==> src/rtl/fpu_mult_issue.sv <==
// rtl/fpu_mult_issue.sv - operand FIFO, single-outstanding issue FSM and result capture
// for the 5-cycle FP16 multiplier, with a watchdog on lost results.
module fpu_mult_issue #(
  parameter int DEPTH   = 2,
  parameter int TIMEOUT = 15
) (
  input  logic        clk,
  input  logic        rst,
  input  logic        in_valid,
  output logic        in_ready,
  input  logic [15:0] in_a,
  input  logic [15:0] in_b,
  input  logic        flush,
  output logic        mul_valid_in,
  output logic [15:0] mul_a,
  output logic [15:0] mul_b,
  input  logic        mul_valid_out,
  input  logic [15:0] mul_result,
  output logic        out_valid,
  input  logic        out_ready,
  output logic [15:0] out_result,
  output logic        busy,
  output logic        timeout_err
);
  localparam int AW = $clog2(DEPTH);
  localparam int CW = $clog2(DEPTH + 1);
  localparam logic [CW-1:0] DEPTH_C   = CW'(DEPTH);
  localparam logic [7:0]    TIMEOUT_C = 8'(TIMEOUT);

  typedef enum logic {IDLE = 1'b0, WAIT = 1'b1} state_t;

  state_t        state_q, state_d;
  logic [31:0]   mem_q [DEPTH];
  logic [31:0]   mem_d [DEPTH];
  logic [AW-1:0] wr_ptr_q, wr_ptr_d, rd_ptr_q, rd_ptr_d;
  logic [CW-1:0] count_q, count_d;
  logic [7:0]    wait_cnt_q, wait_cnt_d;
  logic          drop_q, drop_d;
  logic          out_valid_q, out_valid_d;
  logic [15:0]   out_result_q, out_result_d;
  logic          timeout_err_q, timeout_err_d;

  logic slot_free, issue, push;

  assign slot_free    = !out_valid_q || out_ready;
  assign in_ready     = (count_q != DEPTH_C);
  assign push         = in_valid && in_ready && !flush;
  assign issue        = (state_q == IDLE) && (count_q != '0) && slot_free && !flush;
  assign mul_valid_in = issue;
  assign mul_a        = mem_q[rd_ptr_q][31:16];
  assign mul_b        = mem_q[rd_ptr_q][15:0];
  assign out_valid    = out_valid_q;
  assign out_result   = out_result_q;
  assign busy         = (state_q == WAIT);
  assign timeout_err  = timeout_err_q;

  always_comb begin
    state_d       = state_q;
    mem_d         = mem_q;
    wr_ptr_d      = wr_ptr_q;
    rd_ptr_d      = rd_ptr_q;
    count_d       = count_q;
    wait_cnt_d    = wait_cnt_q;
    drop_d        = drop_q;
    out_valid_d   = out_valid_q;
    out_result_d  = out_result_q;
    timeout_err_d = timeout_err_q;

    if (push) begin
      mem_d[wr_ptr_q] = {in_a, in_b};
      wr_ptr_d        = wr_ptr_q + AW'(1);
    end
    if (issue) begin
      rd_ptr_d = rd_ptr_q + AW'(1);
    end
    if (push && !issue) begin
      count_d = count_q + CW'(1);
    end else if (!push && issue) begin
      count_d = count_q - CW'(1);
    end

    if (out_valid_q && out_ready) begin
      out_valid_d = 1'b0;
    end

    case (state_q)
      IDLE: begin
        if (issue) begin
          state_d    = WAIT;
          wait_cnt_d = '0;
        end
      end
      WAIT: begin
        if (wait_cnt_q != 8'hFF) begin
          wait_cnt_d = wait_cnt_q + 8'd1;
        end
        if (mul_valid_out) begin
          if (!drop_q && !flush) begin
            out_valid_d  = 1'b1;
            out_result_d = mul_result;
          end
          drop_d  = 1'b0;
          state_d = IDLE;
        end else if (wait_cnt_q == TIMEOUT_C) begin
          timeout_err_d = 1'b1;
          drop_d        = 1'b0;
          state_d       = IDLE;
        end else if (flush) begin
          // Result still in flight: remember to discard it when it lands.
          drop_d = 1'b1;
        end
      end
      default: state_d = IDLE;
    endcase

    if (flush) begin
      wr_ptr_d    = rd_ptr_q;
      count_d     = '0;
      out_valid_d = 1'b0;
    end
  end

  always_ff @(posedge clk or posedge rst) begin
    if (rst) begin
      state_q       <= IDLE;
      mem_q         <= '{default: '0};
      wr_ptr_q      <= '0;
      rd_ptr_q      <= '0;
      count_q       <= '0;
      wait_cnt_q    <= '0;
      drop_q        <= 1'b0;
      out_valid_q   <= 1'b0;
      out_result_q  <= '0;
      timeout_err_q <= 1'b0;
    end else begin
      state_q       <= state_d;
      mem_q         <= mem_d;
      wr_ptr_q      <= wr_ptr_d;
      rd_ptr_q      <= rd_ptr_d;
      count_q       <= count_d;
      wait_cnt_q    <= wait_cnt_d;
      drop_q        <= drop_d;
      out_valid_q   <= out_valid_d;
      out_result_q  <= out_result_d;
      timeout_err_q <= timeout_err_d;
    end
  end
endmodule

==> config.mk <==
export PLATFORM = asap7
export DESIGN_NAME = fpu_mult_issue
export DESIGN_NICKNAME = d
export VERILOG_FILES = /design/src/rtl/fpu_mult_issue.sv
export SDC_FILE = /design/constraint.sdc
export NUM_CORES = 1
export LEC_CHECK = 0
export BUFFER_PORTS_ARGS = -buffer_cell BUFx4_ASAP7_75t_R
export CORE_UTILIZATION = 35
export CORNER = TC
export CTS_CLUSTER_SIZE = 24
export DETAILED_ROUTE_END_ITERATION = 12
export GPL_TIMING_DRIVEN = 0
export PLACE_DENSITY = 0.62
export SLEW_MARGIN = 20
export SYNTH_ARGS = -nofsm -noshare
export SYNTH_HDL_FRONTEND = slang
export SYNTH_SLANG_ARGS = --single-unit
==> constraint.sdc <==
# times in ps, capacitances in fF
create_clock -name clk -period 440 [get_ports clk]
set_input_delay 66 -clock clk [delete_from_list [all_inputs] [get_ports clk]]
set_output_delay 66 -clock clk [all_outputs]
set_load 2 [all_outputs]
After elaboration in Yosys (flattened, before gate mapping):

Cells that the tools add are included.

* bits in registers: 96
* input bits: 54
* output and inout port bits: 53
* word-level logic and storage cells: 78

* $add $sub $neg: 5
* order comparisons: 3
* equality and inequality tests: 5
* multiplexer cells: 26
* bitwise gates (word level): 4
* reduce and logical (&&, ||, !) cells: 24

Operator list (number)
* two-way mux 32 bit: 4
* bitwise mux 64 bit: 1
* demux 32 bit (select 1 bit): 1
* two-way mux 8 bit: 2
* one-hot mux 8 bit (2 select lines): 1
* two-way mux 1 bit: 13
* logical AND 1 bit: 10
* adder 8 x 1 -> 8 bit (second input constant): 1
* equality test 8 x 4 -> 1 bit (second input constant): 1
* != test 8 bit (second input constant): 1
* two-way mux 2 bit: 3
* AND reduction 3 bit: 2
* nonzero test 3 bit: 2
* zero test 1 bit: 5
* greater-or-equal comparator 2 bit (second input constant): 2
* != test 2 bit (second input constant): 2
* inverter 1 -> 2 bit: 2
* AND reduction 2 bit: 2
* nonzero test 2 bit: 2
* adder 1 bit (second input constant): 2
* adder 2 x 1 -> 2 bit (second input constant): 1
* less-than comparator 2 x 1 -> 1 bit (second input constant): 1
* != test 2 x 1 -> 1 bit (second input constant): 1
* inverter 1 bit: 2
* other kinds (3): 3

Logic depth before layout (Yosys ltp):

Gate-level depths: netlist of the first run.

* depth after elaboration: 8
* mapped depth: 7
* mapped depth without buffers: 4

Worst setup path before layout of the first run:

No wires, ideal clock.

* kind: reg-to-reg
* start: register wait_cnt_q[0]
* end: register wait_cnt_q[6]
* setup time: 28.2 ps
* arrival time: 240.6 ps
* data required time: 411.8 ps
* setup slack: 171.2 ps
* cell stages (with the launch flop): 6
* buffers on the path: 1
* clock period less this slack: 268.8 ps
* cell sequence: DFFASRHQNx1 > OR4x1 > OR5x1 > AO21x1 > BUFx6f > AOI22x1

* word-level cells in the longest chain between the ends: 3
* elaborated cells on any way between the ends: 6
* those cells by class: add/sub: 1; eq/ne: 2; mux: 2; reduce/logical: 1

RTL lines
* start, declared: RTL line 37 `logic [7:0] wait_cnt_q, wait_cnt_d;`
* start signal, assigned: RTL line 141 `wait_cnt_q <= wait_cnt_d;`
* adder 8 x 1 -> 8 bit / != test 8 bit (equally long branches): RTL line 95, 94
* two-way mux 8 bit / != test 2 x 1 -> 1 bit (equally long branches)
* one-hot mux 8 bit (2 select lines) / AND reduction 2 bit (equally long branches)

Several ways; a longest one is shown, not always the timed one. The select of a mux whose other input is x is not followed.
A chain may end at the register's enable or synchronous reset.

Worst setup path after layout of the first run:

* start: register rd_ptr_q
* end: output mul_a[7]

* word-level cells in the longest chain between the ends: 4

RTL lines
* start, declared: RTL line 35 `logic [AW-1:0] wr_ptr_q, wr_ptr_d, rd_ptr_q, rd_ptr_d;`
* start signal, assigned: RTL line 139 `rd_ptr_q <= rd_ptr_d;`
* inverter 1 -> 2 bit (not written as such): RTL line 50 `assign mul_a = mem_q[rd_ptr_q][31:16];`
* two-way mux 32 bit (3 in series)
* end, declared: RTL line 15 `output logic [15:0] mul_a,`

No other way between the ends. The select of a mux whose other input is x is not followed.

==> results.md, run 1 <==
• 0 — number of maximum-capacitance violations
• 85.3 ps — Least-Margin Pin Slew
• 0 ps — setup total negative slack
• 4 — number of iterations in the first detailed-routing pass
• 2 — Max Buffers Root-to-Sink
• 0.000876 W — cell-internal power
• 0 — number of max-slew violations in the final report
• 25 — distinct cell type count after synthesis
• 298 ps — arrival time reported for the critical path endpoint
• 65.4 nW — reported leakage power
• 35.1% — switching fraction of total power
• 0 — number of routed nets with antenna violations
• 9 — number of buffers added by the clock tree synthesis step
• 91.3 um^2 — final instance area
• 89.8 um^2 — placed cell area
• in -> async — min-delay worst type
• output pin — element type at the critical path end
• 105 — Port-buffer cells
• 107 — # IOs
• 7.32% — gr usage total
• 30 ps — Worst-path clk slew
• 73.3% — Slew HR
• 0 — total congestion overflow after global routing
• 10.3% — part of the power in the clock network
• reg -> out — path type of the worst setup path
• 1 — total number of yosys warnings
• 4.81 ps — Worst Skew
• OA21x2 — count leader, synth
• OA21x2 (117), DFFASRHQNx1 (96), INVx1 (93), AO21x1 (68), NAND2x1 (57) — top post-synthesis cells by count
• DFFASRHQNx1 — top_reg_cell synth
• 0 — Setup Buffers After CTS
• 28.4% — area growth from synthesis to layout
• 96 — clock sink count
• no — setup repair after global routing missed its margin
• 0.000474 W — Switch Pwr
• 151 ps — pre-CTS worst setup slack
• 0 — Final setup violation count
• 4,920 — number of global-route vias before repair
• 1.56 mm — total wirelength of the detailed-routed design
• 96 — total of flip-flops plus latches after synthesis
• 14,800 nW/um^2 — Pwr Density
• 53.6% — Logic pwr share
• 75.5 ps — setup slack of the critical path after layout
• 27.6 um^2 — multi-input combinational cell area
• 98 — iteration-0 DRC count of the detailed router
• 40 — largest net degree at the start of global routing
• 0 — hold-fix buffers at CTS
• 773 — layout net count
• 36.1% — Flop pwr share
• 16.3 um — die outline width
• 10 — CP Max Fanout
• 82.8% — Tcrit/Tclk final
• 0 — number of endpoints with negative hold slack in the final report
• 5,055 — count of vias placed by the detailed router
• 374 ps — data required time of the worst path
• 1.14 mm — half-perimeter wire length after placement
• 364 ps — time the worst path needs with I/O delays and setup
• 0 — # diodes
• 199 um^2 — Core ar.
• 0.546 — gpl congestion
• flip-flop — startpoint type of the worst setup path
• 67 ps — clock latency of the later-clocked register in the worst-skew pair
• 1,012 — number of inserted filler cells in the final layout
• DFFASRHQNx1 (51%), OA21x2 (17%), AO21x1 (8.4%) — Synth area leaders
• 3 — Max H-tree Level
• 6.11 — mean number of vias per cell
• completed — outcome
• 45.8% — fin util
• 0.00374 V — Max VDD drop
• 52 — Site Rows
• 0 — drt drc
• 264 um^2 — die area
• 0 — CTS-repair resized insts
• 40.0% — ratio of cells with drive above 1 in the final layout
• 506 — synthesized instance count
• 1.88 um — wire per inst
• 11.9 ps — final-layout worst hold slack
• 0.141 um^2 — mean instance size in the synthesized netlist
• DFFASRHQNx1 — most area-hungry cell type in the Yosys netlist
• 16.3 um — floorplan die height
• 36.4 um^2 — register area
• done — CTS tree
• 100% — asr flop ratio synth
• 51.2% — register area share after synthesis
• 51.2% — share of the synthesized area in the top cell type
• BUFx4 — Root Buffer Master
• 71.1 um^2 — total standard cell area after synthesis
• 35.7% — Initial Util
• 2.49 mm — global-route wire length before repair
• 2740 MHz — maximum achievable frequency
layout by cell type (no fill, tap or decap), drive strengths merged:
cell type	synthesis	routed
XNOR2	8	8
TIEHI	1	96
NAND2	57	57
OAI22	5	5
OR3	4	4
BUF	36	152
DFFASRHQN	96	96
NOR2	2	2
INV	94	100
OR2	2	2
AND3	1	1
NOR3	1	1
OAI21	3	3
OR5	2	2
AOI211	2	2
OA211	1	1
AND2	1	1
OR4	3	3
AO21	68	68
OA21	117	117
AOI22	2	2
cells by family (layout without fill, tap and decap cells):
logic type             Yosys count  count (layout)  share of synthesized area (%)
XOR/XNOR                         8               8                           1.80
flip-flops                      96              96                           51.2
AND/OR/NAND/NOR                 73              73                           9.23
AO/OA/AOI/OAI                  198             198                           27.7
buffers and inverters          130             252                           10.0
other                            1              96                         0.0615
stage by stage:
stage	total power, W	instances
2_1_floorplan	0.00101	601
3_3_place_gp	0.00122	810
3_5_place_dp	0.00122	812
4_1_cts	0.00136	827
5_1_grt	0.00140	827
6_report	0.00135	827
worst max-delay path, stage by stage, from the launching register on:
cell	delay, ps
DFFASRHQNx1	68
BUFx2	41
BUFx2	47
NAND2x1	23
OA21x2	25
BUFx4	25
registers in the layout, summed over array words and instances, names as in the netlist:
| register | flops |
|---|---|
| rd_ptr_q | 1 |
| out_valid | 1 |
| busy | 1 |
| count_q | 2 |
| wait_cnt_q | 8 |
| wr_ptr_q | 1 |
| out_result | 16 |
| timeout_err | 1 |
| drop_q | 1 |
| mem_q | 64 |
area by class of cell:
cell class / instances / share of cell area (%)
flip-flops and latches: 96 / 39.9
multi-input cells: 279 / 30.2
inverters: 94 / 4.57
tie cells: 96 / 4.60
clock inverters: 6 / 0.607
clock buffers: 9 / 1.01
plain buffers: 36 / 3.27
repair buffers: 107 / 12.6
well taps: 104 / 3.32
metal layers:
metal  GRT usage, %  wire, um  vias up
M1                -         -     1945
M6                0         0        0
M4             3.36       145       50
M7                0         0        -
M5             2.04        53        0
M2             15.8       591     2836
M3             14.6       765      224
power by group through the flow:
stage	sequential (W)	clock, W	combinational (W)
after CTS	0.000488	0.000142	0.000730
after detailed placement	0.000497	0	0.000727
after floorplan	0.000490	0	0.000521
final	0.000487	0.000139	0.000724
after global placement	0.000497	0	0.000718
after global routing	0.000494	0.000149	0.000759
worst paths after layout:
check	from	endpoint	slack, ps	cells past startpoint
min in group clk	in_b[5]	mem_q[5]	23	2
max	rd_ptr_q	mul_a[7]	76	5
max in group asynchronous	rst	mem_q[38]	312	4
min	rst	out_result[15]	12	2
max reg2reg	count_q[0]	mem_q[1]	154	6
min reg2reg	timeout_err	timeout_err	55	1
Power figures use the tool's default switching activity.
==> inputs of run 2 (changes only) <==
--- a/config.mk
+++ b/config.mk
@@ -5,13 +5,14 @@
 export SDC_FILE = /design/constraint.sdc
 export NUM_CORES = 1
 export LEC_CHECK = 0
+export ABC_AREA = 1
 export BUFFER_PORTS_ARGS = -buffer_cell BUFx4_ASAP7_75t_R
 export CORE_UTILIZATION = 35
 export CORNER = TC
 export CTS_CLUSTER_SIZE = 24
 export DETAILED_ROUTE_END_ITERATION = 12
 export GPL_TIMING_DRIVEN = 0
-export PLACE_DENSITY = 0.62
+export PLACE_DENSITY = 0.64
 export SLEW_MARGIN = 20
 export SYNTH_ARGS = -nofsm -noshare
 export SYNTH_HDL_FRONTEND = slang
==> constraint.sdc (replaced) <==
# times in ps, capacitances in fF
create_clock -name clk -period 300 [get_ports clk]
set_input_delay 45 -clock clk [delete_from_list [all_inputs] [get_ports clk]]
set_output_delay 45 -clock clk [all_outputs]
set_load 2 [all_outputs]
==> results.md, run 2 <==
• 16.2 um — die outline width, was 16.3 um
• 80.8 ps — Least-Margin Pin Slew, was 85.3 ps
• 2.50 mm — global-route wire length before repair, was 2.49 mm
• 52 — Site Rows, unchanged
• BUFx6f, BUFx12f, NOR2x2, AO21x1, BUFx4f — crit path cell chain, was BUFx2, BUFx2, NAND2x1, OA21x2, BUFx4
• 8 — CP Max Fanout, was 10
• 3 — Buf+Inv Stages, Crit Path, unchanged
• 7.40% — gr usage total, was 7.32%
• 0 — number of max-slew violations in the final report, unchanged
• -0.261 ps — setup slack of the critical path after layout, was 75.5 ps
• 0.00225 W — total power after layout, was 0.00135 W
• buffers and inverters — cell class contributing the biggest share of worst-path delay, unchanged
• 489 — synthesized instance count, was 506
• 69.3 nW — reported leakage power, was 65.4 nW
• 0.000843 W — Switch Pwr, was 0.000474 W
• 100% — asr flop ratio synth, unchanged
• 70.8 um^2 — total standard cell area after synthesis, was 71.1 um^2
• 3330 MHz — maximum achievable frequency
• 89.5 um^2 — placed cell area, was 89.8 um^2
• 55.5% — Logic pwr share, was 53.6%
• DFFASRHQNx1 — count leader, synth, was OA21x2
• 64 — max FFs per register, unchanged
• DFFASRHQNx1 — Crit-path slowest cell, unchanged
• 0 — # diodes, unchanged
• 0 — number of maximum-capacitance violations, unchanged
• 16.2 um — floorplan die height, was 16.3 um
• 0 — number of routed nets with antenna violations, unchanged
• 784 um — M3 routed WL, was 765 um
• 35.4% — ratio of cells with drive above 1 in the final layout, was 40.0%
• 199 um^2 — Core ar., about the same
• BUFx4 — Root Buffer Master, unchanged
• DFFASRHQNx1 (51%), AO21x1 (11%), NOR2x1 (7.3%) — Synth area leaders, was DFFASRHQNx1 (51%), OA21x2 (17%), AO21x1 (8.4%)
• 300 ps — time the worst path needs with I/O delays and setup
• 1.84 um — wire per inst, was 1.88 um
• 48.8% — fin util, was 45.8%
• 5.19 ps — Worst Skew, was 4.81 ps
• 0.00467 V — Max VDD drop, was 0.00374 V
• 107 — # IOs, unchanged
• 36.8% — area growth from synthesis to layout, was 28.4%
• 23,200 nW/um^2 — Pwr Density, was 14,800 nW/um^2
• DFFASRHQNx1 — most area-hungry cell type in the Yosys netlist, unchanged
• 255 ps — arrival time reported for the critical path endpoint, was 298 ps
• 604 um — WL M2, was 591 um
• 51.4% — register area share after synthesis, was 51.2%
• 15.1 ps — pre-CTS worst setup slack, was 151 ps
• 5,071 — number of global-route vias before repair, was 4,920
• 0 — drt drc, unchanged
• done — CTS tree, unchanged
• 51.4% — share of the synthesized area in the top cell type, was 51.2%
• 3 — Max H-tree Level, unchanged
• 3 — number of iterations in the first detailed-routing pass, was 4
• 1.14 mm — half-perimeter wire length after placement, about the same
• 100% — Tcrit/Tclk final
• mem_q — largest register by flop count, unchanged
• in -> reg — min-delay worst type, was in -> async
• 0 — number of endpoints with negative hold slack in the final report, unchanged
• 0.145 um^2 — mean instance size in the synthesized netlist, was 0.141 um^2
• 10.2% — part of the power in the clock network, was 10.3%
• complete, but fails checks — outcome, was completed
• 0.00141 W — cell-internal power, was 0.000876 W
• 35.6% — Initial Util, was 35.7%
• DFFASRHQNx1 (96), AO21x1 (85), INVx1 (60), NOR2x1 (59), NAND2x1 (39) — top post-synthesis cells by count, was OA21x2 (117), DFFASRHQNx1 (96), INVx1 (93), AO21x1 (68), NAND2x1 (57)
• 123 um — length of routed M4 wiring, was 145 um
• 39 — largest net degree at the start of global routing, was 40
• 72 ps — stage delay of the slowest cell on the critical path, was 68 ps
• 67 ps — clock latency of the later-clocked register in the worst-skew pair, about the same
• 5,291 — count of vias placed by the detailed router, was 5,055
• 0.530 — gpl congestion, was 0.546
• yes — setup repair after global routing missed its margin, was no
• BUFx4 (106), DFFASRHQNx1 (96), TIEHIx1 (96) — commonest cells after routing, fill and taps aside, was OA21x2 (117), BUFx4 (114), DFFASRHQNx1 (96), TIEHIx1 (96), INVx1 (92)
• 809 — layout net count, was 773
• 106 — Port-buffer cells, was 105
• 31 ps — Worst-path clk slew, was 30 ps
• 74.8% — Slew HR, was 73.3%
• DFFASRHQNx1 — top_reg_cell synth, unchanged
• BUFx4 — most frequent standard cell in the layout excluding fill and tap cells, was OA21x2
• 1.59 mm — total wirelength of the detailed-routed design, was 1.56 mm
• 96 — total of flip-flops plus latches after synthesis, unchanged
• 9 — number of buffers added by the clock tree synthesis step, unchanged
• 37.5% — switching fraction of total power, was 35.1%
• 1 — Final setup violation count, was 0
• reg -> out — path type of the worst setup path, unchanged
• 1 — total number of yosys warnings, unchanged
• 96.9 um^2 — final instance area, was 91.3 um^2
• output pin — element type at the critical path end, unchanged
• 0 — total congestion overflow after global routing, unchanged
• negative setup slack — failing checks
• 2 — Max Buffers Root-to-Sink, unchanged
• 34.3% — Flop pwr share, was 36.1%
• 96 — clock sink count, unchanged
• flip-flop — startpoint type of the worst setup path, unchanged
• 263 um^2 — die area, was 264 um^2
• 255 ps — data required time of the worst path, was 374 ps
• -0.261 ps — setup total negative slack, was 0 ps
• 93 — iteration-0 DRC count of the detailed router, was 98
• 6.12 — mean number of vias per cell, was 6.11
• 32 — distinct cell type count after synthesis, was 25
run 2: cell types whose count changed after synthesis, sizes merged, moves of 8 or more:
cell,change
AND3,+36
AO21,+18
BUF,-8
INV,-29
NAND2,-12
NOR2,+59
OA21,-81
run 2: kinds of logic (layout without fill, tap and decap cells):
group                  Yosys count  after routing  synth area share [%]
XOR/XNOR                         2              2                 0.453
AND/OR/NAND/NOR                160            160                  21.3
other                            1             96                0.0618
buffers and inverters           93            269                  8.36
flip-flops                      96             96                  51.4
AO/OA/AOI/OAI                  137            137                  18.4
run 2: layout make-up:
type / count / area, um^2
timing repair buffer: 160 / 15.8
sequential: 96 / 36.4
tap: 104 / 3.03
fill: 1042 / 102
tie: 96 / 4.20
multi-input combinational: 299 / 28.9
buffer: 28 / 3.43
clock inverter: 4 / 0.612
inverter: 65 / 3.08
clock buffer: 12 / 1.40
run 2: final timing paths:
path	start	endpoint	slack (ps)	cells after the start
setup / recovery	rd_ptr_q	mul_b[6]	-0.3	5
setup reg to reg	wait_cnt_q[0]	wait_cnt_q[1]	21	7
hold reg to reg	wait_cnt_q[1]	wait_cnt_q[1]	63	1
max in group asynchronous	rst	mem_q[0]	176	5
hold / removal	in_b[12]	mem_q[12]	5	2
min in group asynchronous	rst	out_result[15]	13	3
run 2: what timing repair did:
| item | 4_1_cts | 5_1_grt |
|---|---|---|
| pin swaps | 1 | 1 |
| setup endpoints to repair | 33 | 33 |
| gates cloned | 0 | 1 |
| hold buffers | 13 | 26 |
| setup buffers | 7 | 5 |
| hold endpoints to repair | 42 | 26 |
| resized for setup | 23 | 19 |
run 2: routing by layer:
metal	up-vias	GRT usage, %	part of all wire, %
M1	2004	-	-
M2	2926	16.6	38
M3	282	14.9	49
M4	79	1.96	7.8
M5	0	2.71	4.7
M6	0	0	0
M7	-	0	0
run 2: worst register-to-register path, stage delays in order (launching register included):
cell and delay, ps:
DFFASRHQNx1 84, NOR2x2 33, NAND2x2 16, NOR2x1 20, NAND3x1 22, OAI21x1 45, NAND2x2 23, OAI21x1 16
run 2: power groups by stage:
stage / Clock, W / Combinational, W / Sequential [W]
global placement: 0 / 0.00114 / 0.000781
global route: 0.000246 / 0.00131 / 0.000783
detailed placement: 0 / 0.00115 / 0.000782
CTS: 0.000235 / 0.00121 / 0.000766
finish: 0.000230 / 0.00125 / 0.000771
floorplan: 0 / 0.000804 / 0.000769
run 2: through the flow:
stage	hold WS [ps]	instances
finish	5.38	864
CTS	0.128	832
global route	0.168	864
global placement	62.8	794
floorplan	39.7	584
detailed placement	64.8	796
==> inputs of run 3 (changes only) <==
--- a/config.mk
+++ b/config.mk
@@ -5,7 +5,6 @@
 export SDC_FILE = /design/constraint.sdc
 export NUM_CORES = 1
 export LEC_CHECK = 0
-export ABC_AREA = 1
 export BUFFER_PORTS_ARGS = -buffer_cell BUFx4_ASAP7_75t_R
 export CORE_UTILIZATION = 35
 export CORNER = TC
==> results.md, run 3 (synthesized netlist as in run 1, its figures left out) <==
• 38 — largest net degree at the start of global routing, was 39
• 28 ps — Worst-path clk slew, was 31 ps
• 582 um — WL M2, was 604 um
• 2 — Max Buffers Root-to-Sink, unchanged
• 0 — # diodes, unchanged
• BUFx4 — Root Buffer Master, unchanged
• 264 um^2 — die area, was 263 um^2
• 105 — Port-buffer cells, was 106
• 1.15 mm — half-perimeter wire length after placement, was 1.14 mm
• 89.7 um^2 — placed cell area, was 89.5 um^2
• 295 ps — time the worst path needs with I/O delays and setup, was 300 ps
• 98.4% — Tcrit/Tclk final, was 100%
• 64 — max FFs per register, unchanged
• 0 — drt drc, unchanged
• 10 — CP Max Fanout, was 8
• 151 um — length of routed M4 wiring, was 123 um
• in -> reg — min-delay worst type, unchanged
• 0 — number of maximum-capacitance violations, unchanged
• 5,133 — count of vias placed by the detailed router, was 5,291
• 130 — iteration-0 DRC count of the detailed router, was 93
• 9 — number of buffers added by the clock tree synthesis step, unchanged
• output pin — element type at the critical path end, unchanged
• OA21x2 (117), BUFx4 (98), DFFASRHQNx1 (96), TIEHIx1 (96), INVx1 (92) — commonest cells after routing, fill and taps aside, was BUFx4 (106), DFFASRHQNx1 (96), TIEHIx1 (96)
• 0.00509 V — Max VDD drop, was 0.00467 V
• OA21x2 — most frequent standard cell in the layout excluding fill and tap cells, was BUFx4
• 2.49 mm — global-route wire length before repair, was 2.50 mm
• 107 — # IOs, unchanged
• 6.03 — mean number of vias per cell, was 6.12
• 48.0% — fin util, was 48.8%
• 77.1% — Slew HR, was 74.8%
• reg -> out — path type of the worst setup path, unchanged
• yes — setup repair after global routing missed its margin, unchanged
• 4.45 ps — Worst Skew, was 5.19 ps
• 5,110 — number of global-route vias before repair, was 5,071
• completed — outcome, was complete, but fails checks
• 72.2 nW — reported leakage power, was 69.3 nW
• 0 — total congestion overflow after global routing, unchanged
• flip-flop — startpoint type of the worst setup path, unchanged
• 34.7% — area growth from synthesis to layout, was 36.8%
• 796 — layout net count, was 809
• 199 um^2 — Core ar., about the same
• 16.3 um — floorplan die height, was 16.2 um
• 0 — number of max-slew violations in the final report, unchanged
• 7.33% — gr usage total, was 7.40%
• 3390 MHz — maximum achievable frequency, was 3330 MHz
• 95.8 um^2 — final instance area, was 96.9 um^2
• 0 — number of endpoints with negative hold slack in the final report, unchanged
• 35.7% — Initial Util, was 35.6%
• 16.3 um — die outline width, was 16.2 um
• 4.73 ps — setup slack of the critical path after layout, was -0.261 ps
• 73.3 ps — Least-Margin Pin Slew, was 80.8 ps
• 96 — clock sink count, unchanged
• 52 — Site Rows, unchanged
• 760 um — M3 routed WL, was 784 um
• 1,036 — number of inserted filler cells in the final layout, was 1,042
• mem_q — largest register by flop count, unchanged
• 1.82 um — wire per inst, was 1.84 um
• 250 ps — arrival time reported for the critical path endpoint, was 255 ps
• 255 ps — data required time of the worst path, about the same
• 4 — number of iterations in the first detailed-routing pass, was 3
• 0 — number of routed nets with antenna violations, unchanged
• 3 — Max H-tree Level, unchanged
• 1.55 mm — total wirelength of the detailed-routed design, was 1.59 mm
• 44.0% — ratio of cells with drive above 1 in the final layout, was 35.4%
• 0.562 — gpl congestion, was 0.530
• 0 — Final setup violation count, was 1
• done — CTS tree, unchanged
• 22,200 nW/um^2 — Pwr Density, was 23,200 nW/um^2
• 66 ps — clock latency of the later-clocked register in the worst-skew pair, was 67 ps
• 18.0 ps — pre-CTS worst setup slack, was 15.1 ps
[run 3: changes by cell type in the layout (fill, tap and decap cells not counted), moves of 10 or more]
cell,previous run,this run
AND3x1,37,1
NOR2x1,51,2
OA21x2,36,117
NOR2x2,10,0
INVx1,59,92
NAND2x2,6,16
BUFx6f,7,21
AO21x1,85,68
BUFx2,47,34
[run 3: power breakdown]
| group | internal [W] | leakage [nW] | total [W] | switching, W |
|---|---|---|---|---|
| clock network | 0.0000960 | 2.19 | 0.000223 | 0.000127 |
| logic | 0.000687 | 52.2 | 0.00118 | 0.000489 |
| registers | 0.000616 | 17.8 | 0.000728 | 0.000112 |
[run 3: repair_timing]
action | in CTS | in global routing
pin swaps | 0 | 17
gates cloned | 0 | 1
resized for setup | 15 | 57
endpoints found under the hold margin | 26 | 13
setup buffers | 3 | 5
hold buffers | 1 | 13
endpoints found under the setup margin | 31 | 33
[run 3: area by class of cell]
type | instances | area [um^2] | share of cell area (%)
sequential | 96 | 36.4 | 38.0
multi-input combinational | 279 | 28.5 | 29.8
timing repair buffer | 130 | 14.2 | 14.8
tie | 96 | 4.20 | 4.38
inverter | 94 | 4.17 | 4.35
buffer | 36 | 3.50 | 3.65
tap | 104 | 3.03 | 3.17
clock buffer | 12 | 1.47 | 1.54
clock inverter | 4 | 0.306 | 0.320
[run 3: stage by stage]
step                      power (W)  hold WS, ps  setup TNS [ps]  instances
final                       0.00213         4.92               0        851
after global routing        0.00221       0.0824            -186        851
after CTS                   0.00204         1.84          -0.973        832
after detailed placement    0.00179         57.4               0        812
after global placement      0.00178         55.8           -9129        810
after floorplan             0.00148         53.7               0        601
[run 3: worst paths after layout]
check	startpoint	endpoint	slack, ps	cells past startpoint
worst max-delay path	rd_ptr_q	mul_a[14]	5	4
worst min-delay path	out_ready	out_valid	5	3
worst max register to register	wait_cnt_q[0]	wait_cnt_q[5]	19	5
worst min register to register	timeout_err	timeout_err	56	1
max in group asynchronous	rst	mem_q[20]	191	5
min in group asynchronous	rst	out_result[15]	9	3
[run 3: critical path, stage by stage, from the launching register on]
cell	delay, ps
DFFASRHQNx1	73
BUFx6f	33
BUFx6f	25
OA21x2	25
BUFx4	28
[run 3: layer usage]
| layer | GRT usage (%) | share of wire, % | up-vias |
|---|---|---|---|
| M6 | 0 | 0 | 0 |
| M7 | 0 | 0 | - |
| M4 | 2.54 | 9.8 | 53 |
| M5 | 2.56 | 3.5 | 0 |
| M3 | 14.7 | 49 | 281 |
| M2 | 16.0 | 38 | 2807 |
| M1 | - | - | 1992 |
